[config.mk]
export PLATFORM = asap7
export DESIGN_NAME = mc_ctrl_flat
export DESIGN_NICKNAME = d
export VERILOG_FILES = /design/src/rtl/mc_ctrl_pkg.sv /design/src/rtl/mc_ctrl_if.sv /design/src/rtl/mc_aluop_dec.sv /design/src/rtl/mc_ctrl.sv /design/src/flat_wrapper.sv
export SDC_FILE = /design/constraint.sdc
export NUM_CORES = 1
export LEC_CHECK = 0
export ABC_AREA = 1
export BUFFER_PORTS_ARGS = -buffer_cell BUFx2_ASAP7_75t_R
export CORE_UTILIZATION = 56
export CORNER = TC
export CTS_BUF_LIST = BUFx4_ASAP7_75t_R
export DETAILED_ROUTE_END_ITERATION = 10
export PLACE_DENSITY = 0.84
export SLEW_MARGIN = 20
export SYNTH_ARGS = -nofsm -noshare
export SYNTH_HDL_FRONTEND = slang
export SYNTH_HIERARCHICAL = 1
export SYNTH_MINIMUM_KEEP_SIZE = 0
export SYNTH_SLANG_ARGS = --single-unit
[constraint.sdc]
# times in ps, capacitances in fF
create_clock -name clk -period 385 [get_ports clk]
set_input_delay 96.25 -clock clk [delete_from_list [all_inputs] [get_ports clk]]
set_output_delay 96.25 -clock clk [all_outputs]
set_load 1 [all_outputs]
[src/rtl/mc_ctrl_pkg.sv]
// Shared MIPS definitions for the multi-cycle controller and its ALU: opcodes, functs,
// ALUOp/select codes, state encodings and the registered control-word layout.
package mc_ctrl_pkg;

    localparam logic [5:0] OP_RTYPE = 6'h00;
    localparam logic [5:0] OP_J     = 6'h02;
    localparam logic [5:0] OP_JAL   = 6'h03;
    localparam logic [5:0] OP_BEQ   = 6'h04;
    localparam logic [5:0] OP_ORI   = 6'h0D;
    localparam logic [5:0] OP_LUI   = 6'h0F;
    localparam logic [5:0] OP_LW    = 6'h23;
    localparam logic [5:0] OP_SW    = 6'h2B;

    localparam logic [5:0] FN_ADDU  = 6'h21;
    localparam logic [5:0] FN_SUBU  = 6'h23;
    localparam logic [5:0] FN_AND   = 6'h24;
    localparam logic [5:0] FN_OR    = 6'h25;

    localparam logic [1:0] ALU_ADD  = 2'b00;
    localparam logic [1:0] ALU_SUB  = 2'b01;
    localparam logic [1:0] ALU_AND  = 2'b10;
    localparam logic [1:0] ALU_OR   = 2'b11;

    localparam logic       SRCA_PC  = 1'b0;
    localparam logic       SRCA_REG = 1'b1;

    localparam logic [1:0] SRCB_REG  = 2'b00;
    localparam logic [1:0] SRCB_FOUR = 2'b01;
    localparam logic [1:0] SRCB_IMM  = 2'b10;
    localparam logic [1:0] SRCB_BOFS = 2'b11;

    localparam logic [1:0] EXT_ZERO = 2'b00;
    localparam logic [1:0] EXT_SIGN = 2'b01;
    localparam logic [1:0] EXT_HI   = 2'b10;

    localparam logic [1:0] PCSRC_ALU    = 2'b00;
    localparam logic [1:0] PCSRC_ALUOUT = 2'b01;
    localparam logic [1:0] PCSRC_JUMP   = 2'b10;

    localparam logic [1:0] DST_RT = 2'b00;
    localparam logic [1:0] DST_RD = 2'b01;
    localparam logic [1:0] DST_RA = 2'b10;

    localparam logic [1:0] M2R_ALUOUT = 2'b00;
    localparam logic [1:0] M2R_MDR    = 2'b01;
    localparam logic [1:0] M2R_PC     = 2'b10;

    typedef enum logic [3:0] {
        ST_RST     = 4'd0,
        ST_FETCH   = 4'd1,
        ST_DECODE  = 4'd2,
        ST_MEM_ADR = 4'd3,
        ST_MEM_RD  = 4'd4,
        ST_MEM_WB  = 4'd5,
        ST_MEM_WR  = 4'd6,
        ST_EXE_R   = 4'd7,
        ST_R_WB    = 4'd8,
        ST_EXE_I   = 4'd9,
        ST_I_WB    = 4'd10,
        ST_BRANCH  = 4'd11,
        ST_JUMP    = 4'd12,
        ST_JAL     = 4'd13
    } state_t;

    typedef struct packed {
        logic [1:0] alu_op;
        logic       src_a;
        logic [1:0] src_b;
        logic [1:0] ext_op;
        logic       pc_write;
        logic [1:0] pc_src;
        logic       ir_write;
        logic       mem_write;
        logic       reg_write;
        logic [1:0] reg_dst;
        logic [1:0] mem_to_reg;
        logic       done;
    } ctrl_t;

endpackage

[src/rtl/mc_ctrl_if.sv]
// Controller <-> datapath bundle: IR fields and ALU flag in, select/enable controls out.
interface mc_ctrl_if #(
    parameter int ST_W = 4
);
    logic [5:0]      Op;
    logic [5:0]      Funct;
    logic            ALU_Zero;
    logic [1:0]      ALUOp;
    logic            ALUSrcA;
    logic [1:0]      ALUSrcB;
    logic [1:0]      ExtOp;
    logic            PCWrite;
    logic [1:0]      PCSrc;
    logic            IRWrite;
    logic            MemWrite;
    logic            RegWrite;
    logic [1:0]      RegDst;
    logic [1:0]      MemtoReg;
    logic            instr_done;
    logic            illegal;
    logic [ST_W-1:0] state_o;

    modport master (
        input  Op, Funct, ALU_Zero,
        output ALUOp, ALUSrcA, ALUSrcB, ExtOp, PCWrite, PCSrc, IRWrite,
               MemWrite, RegWrite, RegDst, MemtoReg, instr_done, illegal, state_o
    );

    modport slave (
        output Op, Funct, ALU_Zero,
        input  ALUOp, ALUSrcA, ALUSrcB, ExtOp, PCWrite, PCSrc, IRWrite,
               MemWrite, RegWrite, RegDst, MemtoReg, instr_done, illegal, state_o
    );
endinterface

[src/rtl/mc_aluop_dec.sv]
// R-type funct decoder: ALU operation plus a legality flag for the supported subset.
module mc_aluop_dec
    import mc_ctrl_pkg::*;
(
    input  logic [5:0] funct,
    output logic [1:0] alu_op,
    output logic       legal
);
    always_comb begin
        alu_op = ALU_ADD;
        legal  = 1'b1;
        case (funct)
            FN_ADDU: alu_op = ALU_ADD;
            FN_SUBU: alu_op = ALU_SUB;
            FN_AND:  alu_op = ALU_AND;
            FN_OR:   alu_op = ALU_OR;
            default: legal  = 1'b0;
        endcase
    end
endmodule

[src/rtl/mc_ctrl.sv]
// Multi-cycle MIPS control FSM with registered Moore outputs.
// Optional jal support is enabled by defining MC_CTRL_JAL_EN.
module mc_ctrl
    import mc_ctrl_pkg::*;
#(
    parameter int ST_W = 4
) (
    input logic      clk,
    input logic      rst_n,
    mc_ctrl_if.master bus
);
    logic [1:0] fn_alu_op;
    logic       fn_legal;
    state_t     state;
    state_t     state_nxt;
    ctrl_t      ctrl;

    mc_aluop_dec u_aluop_dec (
        .funct  (bus.Funct),
        .alu_op (fn_alu_op),
        .legal  (fn_legal)
    );

    function automatic state_t next_state(input state_t cur, input logic [5:0] opc,
                                          input logic fn_ok);
        case (cur)
            ST_RST:     return ST_FETCH;
            ST_FETCH:   return ST_DECODE;
            ST_DECODE: begin
                case (opc)
                    OP_LW, OP_SW:   return ST_MEM_ADR;
                    OP_RTYPE:       return fn_ok ? ST_EXE_R : ST_FETCH;
                    OP_ORI, OP_LUI: return ST_EXE_I;
                    OP_BEQ:         return ST_BRANCH;
                    OP_J:           return ST_JUMP;
`ifdef MC_CTRL_JAL_EN
                    OP_JAL:         return ST_JAL;
`endif
                    default:        return ST_FETCH;
                endcase
            end
            ST_MEM_ADR: return (opc == OP_LW) ? ST_MEM_RD : ST_MEM_WR;
            ST_MEM_RD:  return ST_MEM_WB;
            ST_EXE_R:   return ST_R_WB;
            ST_EXE_I:   return ST_I_WB;
            default:    return ST_FETCH;
        endcase
    endfunction

    // Control word for the state being entered; IR is already valid by DECODE, so
    // Op/Funct-dependent fields (EXE_R ALUOp, EXE_I ExtOp) can be latched on entry.
    function automatic ctrl_t ctrl_for(input state_t st, input logic [5:0] opc,
                                       input logic [1:0] fn_alu);
        ctrl_t c;
        c = '0;
        case (st)
            ST_FETCH: begin
                c.src_a    = SRCA_PC;
                c.src_b    = SRCB_FOUR;
                c.alu_op   = ALU_ADD;
                c.pc_src   = PCSRC_ALU;
                c.pc_write = 1'b1;
                c.ir_write = 1'b1;
            end
            ST_DECODE: begin
                c.src_a  = SRCA_PC;
                c.src_b  = SRCB_BOFS;
                c.alu_op = ALU_ADD;
            end
            ST_MEM_ADR: begin
                c.src_a  = SRCA_REG;
                c.src_b  = SRCB_IMM;
                c.ext_op = EXT_SIGN;
                c.alu_op = ALU_ADD;
            end
            ST_MEM_WB: begin
                c.reg_write  = 1'b1;
                c.reg_dst    = DST_RT;
                c.mem_to_reg = M2R_MDR;
                c.done       = 1'b1;
            end
            ST_MEM_WR: begin
                c.mem_write = 1'b1;
                c.done      = 1'b1;
            end
            ST_EXE_R: begin
                c.src_a  = SRCA_REG;
                c.src_b  = SRCB_REG;
                c.alu_op = fn_alu;
            end
            ST_R_WB: begin
                c.reg_write  = 1'b1;
                c.reg_dst    = DST_RD;
                c.mem_to_reg = M2R_ALUOUT;
                c.done       = 1'b1;
            end
            // lui relies on rs=$0: OR with the imm<<16 extension yields the result.
            ST_EXE_I: begin
                c.src_a  = SRCA_REG;
                c.src_b  = SRCB_IMM;
                c.alu_op = ALU_OR;
                c.ext_op = (opc == OP_LUI) ? EXT_HI : EXT_ZERO;
            end
            ST_I_WB: begin
                c.reg_write = 1'b1;
                c.reg_dst   = DST_RT;
                c.done      = 1'b1;
            end
            ST_BRANCH: begin
                c.src_a  = SRCA_REG;
                c.src_b  = SRCB_REG;
                c.alu_op = ALU_SUB;
                c.pc_src = PCSRC_ALUOUT;
                c.done   = 1'b1;
            end
            ST_JUMP: begin
                c.pc_src   = PCSRC_JUMP;
                c.pc_write = 1'b1;
                c.done     = 1'b1;
            end
`ifdef MC_CTRL_JAL_EN
            ST_JAL: begin
                c.reg_write  = 1'b1;
                c.reg_dst    = DST_RA;
                c.mem_to_reg = M2R_PC;
                c.pc_src     = PCSRC_JUMP;
                c.pc_write   = 1'b1;
                c.done       = 1'b1;
            end
`endif
            default: c = '0;
        endcase
        return c;
    endfunction

    assign state_nxt = next_state(state, bus.Op, fn_legal);

    // Async reset clears state and every registered enable at once, aborting any write.
    always_ff @(posedge clk or negedge rst_n) begin
        if (!rst_n) begin
            state <= ST_RST;
            ctrl  <= '0;
        end else begin
            state <= state_nxt;
            ctrl  <= ctrl_for(state_nxt, bus.Op, fn_alu_op);
        end
    end

    // An unsupported instruction is the only way DECODE falls straight back to FETCH.
    assign bus.illegal    = (state == ST_DECODE) && (state_nxt == ST_FETCH);
    assign bus.instr_done = ctrl.done | bus.illegal;

    assign bus.ALUOp    = ctrl.alu_op;
    assign bus.ALUSrcA  = ctrl.src_a;
    assign bus.ALUSrcB  = ctrl.src_b;
    assign bus.ExtOp    = ctrl.ext_op;
    assign bus.PCWrite  = ctrl.pc_write | ((state == ST_BRANCH) & bus.ALU_Zero);
    assign bus.PCSrc    = ctrl.pc_src;
    assign bus.IRWrite  = ctrl.ir_write;
    assign bus.MemWrite = ctrl.mem_write;
    assign bus.RegWrite = ctrl.reg_write;
    assign bus.RegDst   = ctrl.reg_dst;
    assign bus.MemtoReg = ctrl.mem_to_reg;
    assign bus.state_o  = ST_W'(state);

endmodule

[src/flat_wrapper.sv]
// flat-port wrapper written by rule: the top's interface ports become plain ports
module mc_ctrl_flat import mc_ctrl_pkg::*;
#(
    parameter int ST_W = 4
)
  (clk, rst_n, bus_Op, bus_Funct, bus_ALU_Zero, bus_ALUOp, bus_ALUSrcA, bus_ALUSrcB, bus_ExtOp, bus_PCWrite, bus_PCSrc, bus_IRWrite, bus_MemWrite, bus_RegWrite, bus_RegDst, bus_MemtoReg, bus_instr_done, bus_illegal, bus_state_o);
  mc_ctrl_if #(.ST_W(ST_W)) bus_i ();
  input logic clk;
  input logic rst_n;
  input wire logic [$bits(bus_i.Op)-1:0] bus_Op;
  input wire logic [$bits(bus_i.Funct)-1:0] bus_Funct;
  input wire logic [$bits(bus_i.ALU_Zero)-1:0] bus_ALU_Zero;
  output wire logic [$bits(bus_i.ALUOp)-1:0] bus_ALUOp;
  output wire logic [$bits(bus_i.ALUSrcA)-1:0] bus_ALUSrcA;
  output wire logic [$bits(bus_i.ALUSrcB)-1:0] bus_ALUSrcB;
  output wire logic [$bits(bus_i.ExtOp)-1:0] bus_ExtOp;
  output wire logic [$bits(bus_i.PCWrite)-1:0] bus_PCWrite;
  output wire logic [$bits(bus_i.PCSrc)-1:0] bus_PCSrc;
  output wire logic [$bits(bus_i.IRWrite)-1:0] bus_IRWrite;
  output wire logic [$bits(bus_i.MemWrite)-1:0] bus_MemWrite;
  output wire logic [$bits(bus_i.RegWrite)-1:0] bus_RegWrite;
  output wire logic [$bits(bus_i.RegDst)-1:0] bus_RegDst;
  output wire logic [$bits(bus_i.MemtoReg)-1:0] bus_MemtoReg;
  output wire logic [$bits(bus_i.instr_done)-1:0] bus_instr_done;
  output wire logic [$bits(bus_i.illegal)-1:0] bus_illegal;
  output wire logic [$bits(bus_i.state_o)-1:0] bus_state_o;
  assign bus_i.Op = bus_Op;
  assign bus_i.Funct = bus_Funct;
  assign bus_i.ALU_Zero = bus_ALU_Zero;
  assign bus_ALUOp = bus_i.ALUOp;
  assign bus_ALUSrcA = bus_i.ALUSrcA;
  assign bus_ALUSrcB = bus_i.ALUSrcB;
  assign bus_ExtOp = bus_i.ExtOp;
  assign bus_PCWrite = bus_i.PCWrite;
  assign bus_PCSrc = bus_i.PCSrc;
  assign bus_IRWrite = bus_i.IRWrite;
  assign bus_MemWrite = bus_i.MemWrite;
  assign bus_RegWrite = bus_i.RegWrite;
  assign bus_RegDst = bus_i.RegDst;
  assign bus_MemtoReg = bus_i.MemtoReg;
  assign bus_instr_done = bus_i.instr_done;
  assign bus_illegal = bus_i.illegal;
  assign bus_state_o = bus_i.state_o;
  mc_ctrl #(.ST_W(ST_W)) u_core (.clk(clk), .rst_n(rst_n), .bus(bus_i));
endmodule
Yosys cells after proc, flatten, opt, wreduce, memory -nomap -nowiden
Index checks and enable logic that the tools add are counted.
Widths: inputs -> output; s select.
{"block": "totals", "regBits": 21, "memories": 0, "ram_bits": 0, "mem_bits_ro": 0, "latch_bits": 0, "elab_cells": 68, "in_bits": 15}
{"block": "op_classes", "bitwise_logic": 3, "magnitude_cmp": 0, "div": 0, "shift": 0, "n_addsub": 0, "n_reduce_logical": 8, "multipliers": 0, "eq_ne": 28, "n_mux": 16}
{"cell": "$eq 6x6->1 const B", "count": 6}
{"cell": "$pmux 5 s6", "count": 1}
{"cell": "$eq 4x4->1 const B", "count": 7}
{"cell": "$pmux 4 s6", "count": 1}
{"cell": "$eq 4x3->1 const B", "count": 5}
{"cell": "$pmux 4 s5", "count": 1}
{"cell": "$eq 4x2->1 const B", "count": 4}
{"cell": "$eq 6x4->1 const B", "count": 2}
{"cell": "$eq 4x1->1 const B", "count": 2}
{"cell": "$pmux 2 s2", "count": 2}
{"cell": "$reduce_or 2->1", "count": 4}
{"cell": "$eq 6x2->1 const B", "count": 1}
{"cell": "$eq 6x3->1 const B", "count": 1}
{"cell": "$logic_not 6->1", "count": 1}
{"cell": "$mux 1", "count": 6}
{"cell": "$pmux 2 s3", "count": 1}
{"cell": "$pmux 3 s2", "count": 1}
{"cell": "$reduce_or 6->1", "count": 1}
{"cell": "$mux 2", "count": 2}
{"cell": "$reduce_or 4->1", "count": 1}
{"cell": "$mux 3", "count": 1}
{"cell": "$or 1x1->1", "count": 2}
{"cell": "$and 1x1->1", "count": 1}
{"cell": "$logic_and 1x1->1", "count": 1}

Longest topological paths before layout
Gate-level depths: netlist (run 1).
{"block": "depth", "word_depth": 9, "depth_mapped": 11, "mapped_depth_nobuf": 11}

By module
Netlist (run 1), hierarchy kept.
{"mod": "mc_ctrl", "area_per_inst_um2": 18.517, "n_inst": 1, "cells_per_inst": 145}
{"mod": "mc_aluop_dec", "area_per_inst_um2": 1.458, "n_inst": 1, "cells_per_inst": 13}

Worst setup path before layout (run 1)
Ideal clock, no wire load.
{"block": "synth_timing", "path_type": "input-to-output", "start": "input port bus_Funct[5]", "end": "output port bus_illegal", "cell_stages": 10, "n_path_buf": 0, "t_arrival_ps": 282.6, "path_slack_ps": 6.1, "cell_sequence": "INVx3 -> NOR3x2 -> OA21x2 -> NAND2x1 -> NOR2x1 -> NOR2x1 -> OAI21x1 -> NOR2x2 -> NAND2x2 -> NOR2x1"}
{"block": "synth_between", "elab_chain_len": 8, "word_cells_on_any_way": 11, "classes_between": "5 x eq/ne; 4 x mux; 2 x reduce/logical"}
{"element": "start, declared", "line": "flat_wrapper.sv:11", "rtl": "input wire logic [$bits(bus_i.Funct)-1:0] bus_Funct;"}
{"element": "$eq 6x6->1", "line": "mc_aluop_dec.sv:12", "rtl": "case (funct)"}
{"element": "$reduce_or 4->1 (no source line) (*)"}
{"element": "$mux 1 (*)", "line": "mc_aluop_dec.sv:12"}
{"element": "net u_core.fn_legal", "line": "mc_ctrl.sv:13", "rtl": "logic fn_legal;"}
{"element": "$mux 3 (*)", "line": "mc_ctrl.sv:32", "rtl": "OP_RTYPE: return fn_ok ? ST_EXE_R : ST_FETCH;"}
{"element": "$pmux 4 s5 (*)", "line": "mc_ctrl.sv:30", "rtl": "case (opc)"}
{"element": "$pmux 4 s6 (*)", "line": "mc_ctrl.sv:26", "rtl": "case (cur)"}
{"element": "net u_core.state_nxt[2]", "line": "mc_ctrl.sv:15", "rtl": "state_t state_nxt;"}
{"element": "$eq 4x1->1 (*)", "line": "mc_ctrl.sv:150", "rtl": "assign bus.illegal = (state == ST_DECODE) && (state_nxt == ST_FETCH);"}
{"element": "$logic_and 1x1->1 (*)", "line": "mc_ctrl.sv:150"}
{"element": "end, declared", "line": "flat_wrapper.sv:25", "rtl": "output wire logic [$bits(bus_i.illegal)-1:0] bus_illegal;"}
Mark *: on every way through the listed nets, which the timed path passes. The rest lies on a longest branch.

Worst setup path after layout (run 1)
{"block": "layout_timing", "start": "register u_core.state[3] (netlist: u_core/bus.state_o[3])", "end": "output port bus_instr_done"}
{"block": "layout_between", "elab_chain_len": 5, "word_cells_on_any_way": 10, "classes_between": "7 x eq/ne; 1 x mux; 1 x bitwise; 1 x reduce/logical"}
{"element": "start, declared", "line": "mc_ctrl.sv:14", "rtl": "state_t state;"}
{"element": "start signal, assigned", "line": "mc_ctrl.sv:144", "rtl": "state <= state_nxt;"}
{"element": "$eq 4x4->1, or another cell as far along", "line": "mc_ctrl.sv:26"}
{"element": "$pmux 4 s6", "line": "mc_ctrl.sv:26"}
{"element": "$eq 4x1->1", "line": "mc_ctrl.sv:150"}
{"element": "$logic_and 1x1->1 (*)", "line": "mc_ctrl.sv:150"}
{"element": "$or 1x1->1 (*)", "line": "mc_ctrl.sv:151", "rtl": "assign bus.instr_done = ctrl.done | bus.illegal;"}
{"element": "end, declared", "line": "flat_wrapper.sv:24", "rtl": "output wire logic [$bits(bus_i.instr_done)-1:0] bus_instr_done;"}
Mark *: on every way between the ends. The rest lies on a longest branch, timed or not.

==> results of run 1 <==
## what timing repair did
action | in CTS | in global routing
hold endpoints to repair | 0 | 0
setup buffers | 5 | 4
pin swaps | 1 | 6
gates resized for setup | 3 | 0
endpoints found under the setup margin | 2 | 2
hold buffers | 0 | 0
cloned | 0 | 0
## flip-flops by register name (all words and copies together), names as in the netlist
signal / cells
u_core/bus.ALUOp: 2
u_core/bus.ALUSrcA: 1
u_core/bus.ALUSrcB: 2
u_core/bus.ExtOp: 2
u_core/bus.IRWrite: 1
u_core/bus.MemWrite: 1
u_core/bus.MemtoReg: 1
u_core/bus.PCSrc: 2
u_core/bus.RegDst: 1
u_core/bus.RegWrite: 1
u_core/bus.state_o: 4
u_core/ctrl: 2
## critical path: stages, from the launching register on
cell         delay [ps]
DFFASRHQNx1          66
BUFx3                28
INVx4                10
NOR2x2               13
AND2x4               23
OR2x2                23
NOR2x1               12
NOR2x1               20
NOR2x2               18
NAND2x2              13
OAI21x1              13
BUFx3                18
## cell families (layout without fill, tap and decap cells)
| kind of cell | Yosys count | in the layout |
|---|---|---|
| AOI/OAI and AO/OA | 20 | 20 |
| buffers and inverters | 54 | 117 |
| DFF | 20 | 20 |
| other | 2 | 22 |
| and+or+nand+nor | 62 | 62 |
## report_power, final
group | internal (mW) | switching [mW]
registers | 0.0749 | 0.00996
clock network | 0.0148 | 0.0193
logic | 0.117 | 0.135
## final cells by class
class                   instances  area [sq um]  area share, %
clock buffers                   3         0.306           1.12
clock inverters                 1        0.0583          0.214
inverters                      42          2.08           7.63
multi-input cells              82          9.36           34.3
flip-flops and latches         20          7.58           27.8
well taps                      42          1.22           4.48
tie cells                      22         0.962           3.52
repair buffers                 71          5.73           21.0
## metal layers
metal  vias to the layer above  track usage [%]  wire length [um]
M6                           0                0                 0
M5                           0             2.95                19
M7                           -                0                 0
M3                          99             17.9               194
M2                         728             12.7               106
M4                          19             3.14                44
M1                         596                -                 -
## synthesized netlist by cell type
master,count
AND4x1,1
AND2x4,1
AO21x1,3
AOI21x1,5
AND3x1,4
DFFASRHQNx1,20
INVx4,3
NAND2x1,9
INVx3,2
TIEHIx1,1
INVx2,3
OAI21x1,11
NOR2x2,7
NOR3x2,1
NAND3x2,1
OA21x2,1
NOR2x1,18
AND2x2,5
OR3x2,1
NAND3x1,7
INVx1,34
NAND2x2,5
OR2x2,1
TIELOx1,1
OR3x1,1
BUFx2,12
## metrics by stage
| step | power, mW | utilization [%] | setup slack (ps) | area [sq um] | TNS, ps |
|---|---|---|---|---|---|
| global route | 0.384 | 81.1 | -35.9 | 27.3 | -71.5 |
| finish | 0.371 | 81.1 | -24.2 | 27.3 | -47.4 |
| global placement | 0.308 | 77.5 | -3.20 | 26.1 | -4.44 |
| detailed placement | 0.312 | 77.5 | -6.52 | 26.1 | -11.3 |
| floorplan | 0.238 | - | 6.14 | 20.8 | 0 |
| CTS | 0.359 | 80.0 | -21.9 | 27.0 | -43.0 |
## worst max-delay path by stage
stage	start	end	cells after the start
2_1_floorplan	bus_Funct[5]	bus_illegal	10
3_3_place_gp	bus_Op[1]	bus_instr_done	11
3_5_place_dp	bus_Op[1]	bus_instr_done	11
4_1_cts	u_core/bus.state_o[3]	bus_instr_done	11
5_1_grt	u_core/bus.state_o[3]	bus_instr_done	11
6_report	u_core/bus.state_o[3]	bus_instr_done	11
==> flow_summary.toml, run 1 <==
[outcome]
status = "finished with violations"
violations = "setup timing"

[timing]
skew_ps = 2.19
rsz0062_at_grt = "true"
holdWs_ps = 49.5
slew_headroom_pct = 73.4
finalMaxSlewViolations = 0
hold_viol = 0
setup_ws_ps = -24.2
fmax_mhz = 2440
finalCritPeriodShare_pct = 106
fin_crit_ps = 409
tightest_slew_ps = 85.2
setup-violations-final = 2

[cells_and_area]
final_cell_mix = "BUFx3 (38), INVx1 (34), BUFx2 (33)"
areaGrowthSynthToFinish_pct = 36.7
nets = 257
final_common_cell = "BUFx3"
drive_gt1_share_pct = 44.0
fill_cells = 156
antennaDiodeCount = 0
stdcell_count = 283

[synth]
synth_adder_area_share_pct = 0
yosysSeqAreaShare_pct = 38.0
yosysTopAreaCell = "DFFASRHQNx1"
syn-cell-area_sq_um = 20.0
synth-xor-area-share_pct = 0
ys_ff_latch = 20
synth_top_area_share_pct = 38.0
avgSynthCellArea_sq_um = 0.126
yosys.area_share.simple_pct = 35.7
synth_comb_area_leader = "simple AND/OR/NAND/NOR gates"
synth_cells = 158
yosys_warnings = 34
synth_compound_area_share_pct = 11.2
synth_area_leaders = "DFFASRHQNx1 (38%), NOR2x1 (7.9%), INVx1 (7.4%)"
ys_types = 26

[pwr]
power_density_nw_per_um2 = 13600
p_leak_nw = 21.4
vdd_drop_max_v = 0.00432

[floorplan]
dieHeight_um = 7.97
die_x_um = 7.97
num_rows = 21
design.die.area_sq_um = 63.6
io_pins = 38
core_sq_um = 33.7
initial_core_util_pct = 59.3

[placed_design]
portBuffers = 35
gp_congestion = 0.500
dp.final_hpwl_um = 301
placedCellCount = 270

[clock_network]
clock_latency_ps = 52
cts-root-buf = "BUFx4"
clockBufferDepth = 2
cts_made_buffers = 3
htreeDepth = 1
clkSinkCount = 20
clk_pin_slew_ps = 23
cts_tree = "built"

[critical_path]
rr_endpoint = "u_core/bus.ALUSrcB[1]"
critical_path.startpoint_type = "flip-flop"
worstPathArrival_ps = 313
end_kind = "output pin"
cp_max_fo = 3
crit_type = "reg2out"
cp.required_ps = 289
reg2reg_from = "u_core/bus.state_o[3]"
r2r_cells = 10
reg2reg_slack_ps = 83

[hold_path]
hold_path.class = "in2async"

[flow_run]
maxCapViolations = 0

[grt]
grt_pass1_wl_um = 587
grt_max_degree = 21
gr-usage-all-layers_pct = 7.53
overflow = 0
grt_pass1_vias = 1429

[routing]
first_iter_violations = 6
wl_per_cell_um = 1.29
ant_nets = 0
dr.pass1.iters = 2
drcViolationCount = 0
avgViaCountPerCell = 5.10
wirelength_um = 365
vias = 1442
No activity file was read; power rests on OpenSTA's default activity.
==> run 2, diff against run 1 <==
CORE_UTILIZATION = 45   (was 56)
PLACE_DENSITY = 0.7   (was 0.84)
REMOVE_ABC_BUFFERS = 1   (was default)
SETUP_SLACK_MARGIN = 40.0   (was default)
==> run 2 against run 1 <==
Compared with the run above: the run still ends with setup timing unresolved; cell count is 1.4% lower; sequential power fell by 0.5%; via count fell by 7.1%; hold slack better by 0.31 ps; final area is 2.6% lower; core utilization down 19 points; non-clock buffer count decreased by 10; global-route usage down 1.7 points; first-iteration DRC count up 33%; sequential cell count stayed put; setup slack gained 1.8 ps.
==> flow_summary.toml, run 2 (same netlist as run 1, synthesis figures left out) <==
[critical_path]
r2r_cells = 12
critical_path.startpoint_type = "flip-flop"
worstSetupStartpoint = "u_core/bus.state_o[3]"
reg2reg_from = "u_core/bus.state_o[3]"
crit_type = "reg2out"
worstPathArrival_ps = 311
reg2reg_slack_ps = 90
path_cells = "BUFx3 -> INVx4 -> NOR2x2 -> NAND3x2 -> OAI21x1 -> NOR2x1 -> NOR2x2 -> NAND2x2 -> NOR2x1 -> BUFx3"
cp_max_fo = 4
max_stage_delay_ps = 65
cpMaxStageDelayCell = "DFFASRHQNx1"
end_kind = "output pin"
cp.required_ps = 289

[outcome]
violations = "setup timing"
status = "finished with violations"

[floorplan]
initial_core_util_pct = 46.8
io_pins = 38
die_x_um = 8.66
num_rows = 24
core_sq_um = 42.7
dieHeight_um = 8.66
design.die.area_sq_um = 75.0

[grt]
overflow = 0
gr-usage-all-layers_pct = 5.82
grt_pass1_wl_um = 563
grt_pass1_vias = 1364
grt_max_degree = 21

[cells_and_area]
stdcell_count = 279
nets = 247
largest_reg_flops = 4
seq_area_sq_um = 7.58
fill_cells = 243
final_cell_mix = "INVx1 (34), BUFx2 (33), BUFx3 (28)"
final_common_cell = "INVx1"
drive_gt1_share_pct = 41.6
multi_input_area_sq_um = 9.36
areaGrowthSynthToFinish_pct = 33.1
antennaDiodeCount = 0

[timing]
holdWs_ps = 49.8
slew_headroom_pct = 73.3
fin_crit_ps = 407
rsz0062_at_grt = "true"
finalCritPeriodShare_pct = 106
finalMaxSlewViolations = 0
setup-violations-final = 2
setup_ws_ps = -22.4
fmax_mhz = 2450
hold_viol = 0
skew_ps = 2.84
tightest_slew_ps = 85.5

[placed_design]
placedCellCount = 268
pre_cts_slack_ps = -6.42
dp.final_hpwl_um = 299
gp_congestion = 0.496
portBuffers = 35

[clock_network]
cts_made_buffers = 3
clkSinkCount = 20
hold_buffers = 0
clock_latency_ps = 51
cts_tree = "built"
clockBufferDepth = 2
cts-root-buf = "BUFx4"
htreeDepth = 1
clk_pin_slew_ps = 22

[routing]
dr.pass1.iters = 2
vias = 1340
wl_per_cell_um = 1.18
ant_nets = 0
first_iter_violations = 8
drcViolationCount = 0
wirelength_um = 329
avgViaCountPerCell = 4.80

[pwr]
vdd_drop_max_v = 0.00308
p_leak_nw = 20.2
power_density_nw_per_um2 = 13400
finalPower_uw = 356

[flow_run]
maxCapViolations = 0

[hold_path]
hold_path.class = "in2async"
-- run 2: changes by cell type in the layout (fill, tap and decap cells not counted) --
cell | previous run | this run
BUFx3 | 38 | 28
INVx2 | 3 | 4
INVx3 | 3 | 2
-- run 2: repair_timing --
action | 4_1_cts | 5_1_grt
gates resized for setup | 2 | 0
setup buffers | 4 | 3
endpoints found under the setup margin | 2 | 2
gates cloned | 0 | 0
pin swaps | 1 | 5
-- run 2: power by group --
part / total (mW) / switching [mW] / internal, mW
clock network: 0.0331 / 0.0183 / 0.0148
registers: 0.0844 / 0.00950 / 0.0749
logic: 0.239 / 0.129 / 0.110
total: 0.356 / 0.157 / 0.199
-- run 2: worst max-delay path, delay by kind of cell, from the launching register on --
kind | cells | cell delay (ps)
AND/OR/NAND/NOR | 6 | 114
flip-flops | 1 | 65
buffers and inverters | 3 | 56
AO/OA/AOI/OAI | 1 | 21
-- run 2: worst paths after layout --
kind / endpoint
max: bus_illegal
min: u_core/bus.ExtOp[1]
max reg2reg: u_core/bus.ALUSrcB[1]
min reg2reg: u_core/bus.ALUSrcB[0]
max in group asynchronous: u_core/bus.state_o[1]
min in group clk: u_core/bus.ALUSrcB[0]
-- run 2: cell type report --
| class | count | area share (%) |
|---|---|---|
| multi-input cells | 82 | 35.2 |
| inverters | 42 | 7.79 |
| clock inverters | 1 | 0.219 |
| flip-flops and latches | 20 | 28.5 |
| clock buffers | 3 | 1.15 |
| repair buffers | 61 | 18.3 |
| well taps | 48 | 5.26 |
| tie cells | 22 | 3.62 |
-- run 2: layer usage --
| metal | vias to the layer above | GRT usage, % | wire, um |
|---|---|---|---|
| M7 | - | 0 | 0 |
| M6 | 0 | 0 | 0 |
| M5 | 0 | 2.68 | 13 |
| M4 | 15 | 1.69 | 26 |
| M3 | 53 | 13.0 | 177 |
| M2 | 695 | 10.7 | 112 |
| M1 | 577 | - | - |
-- run 2: stage by stage --
stage | area, sq um | util [%] | setup TNS, ps
floorplan | 20.0 | - | 0
global placement | 25.6 | 59.9 | -5.50
detailed placement | 25.6 | 59.9 | -11.8
CTS | 26.3 | 61.7 | -36.8
global route | 26.6 | 62.3 | -64.5
finish | 26.6 | 62.3 | -44.3
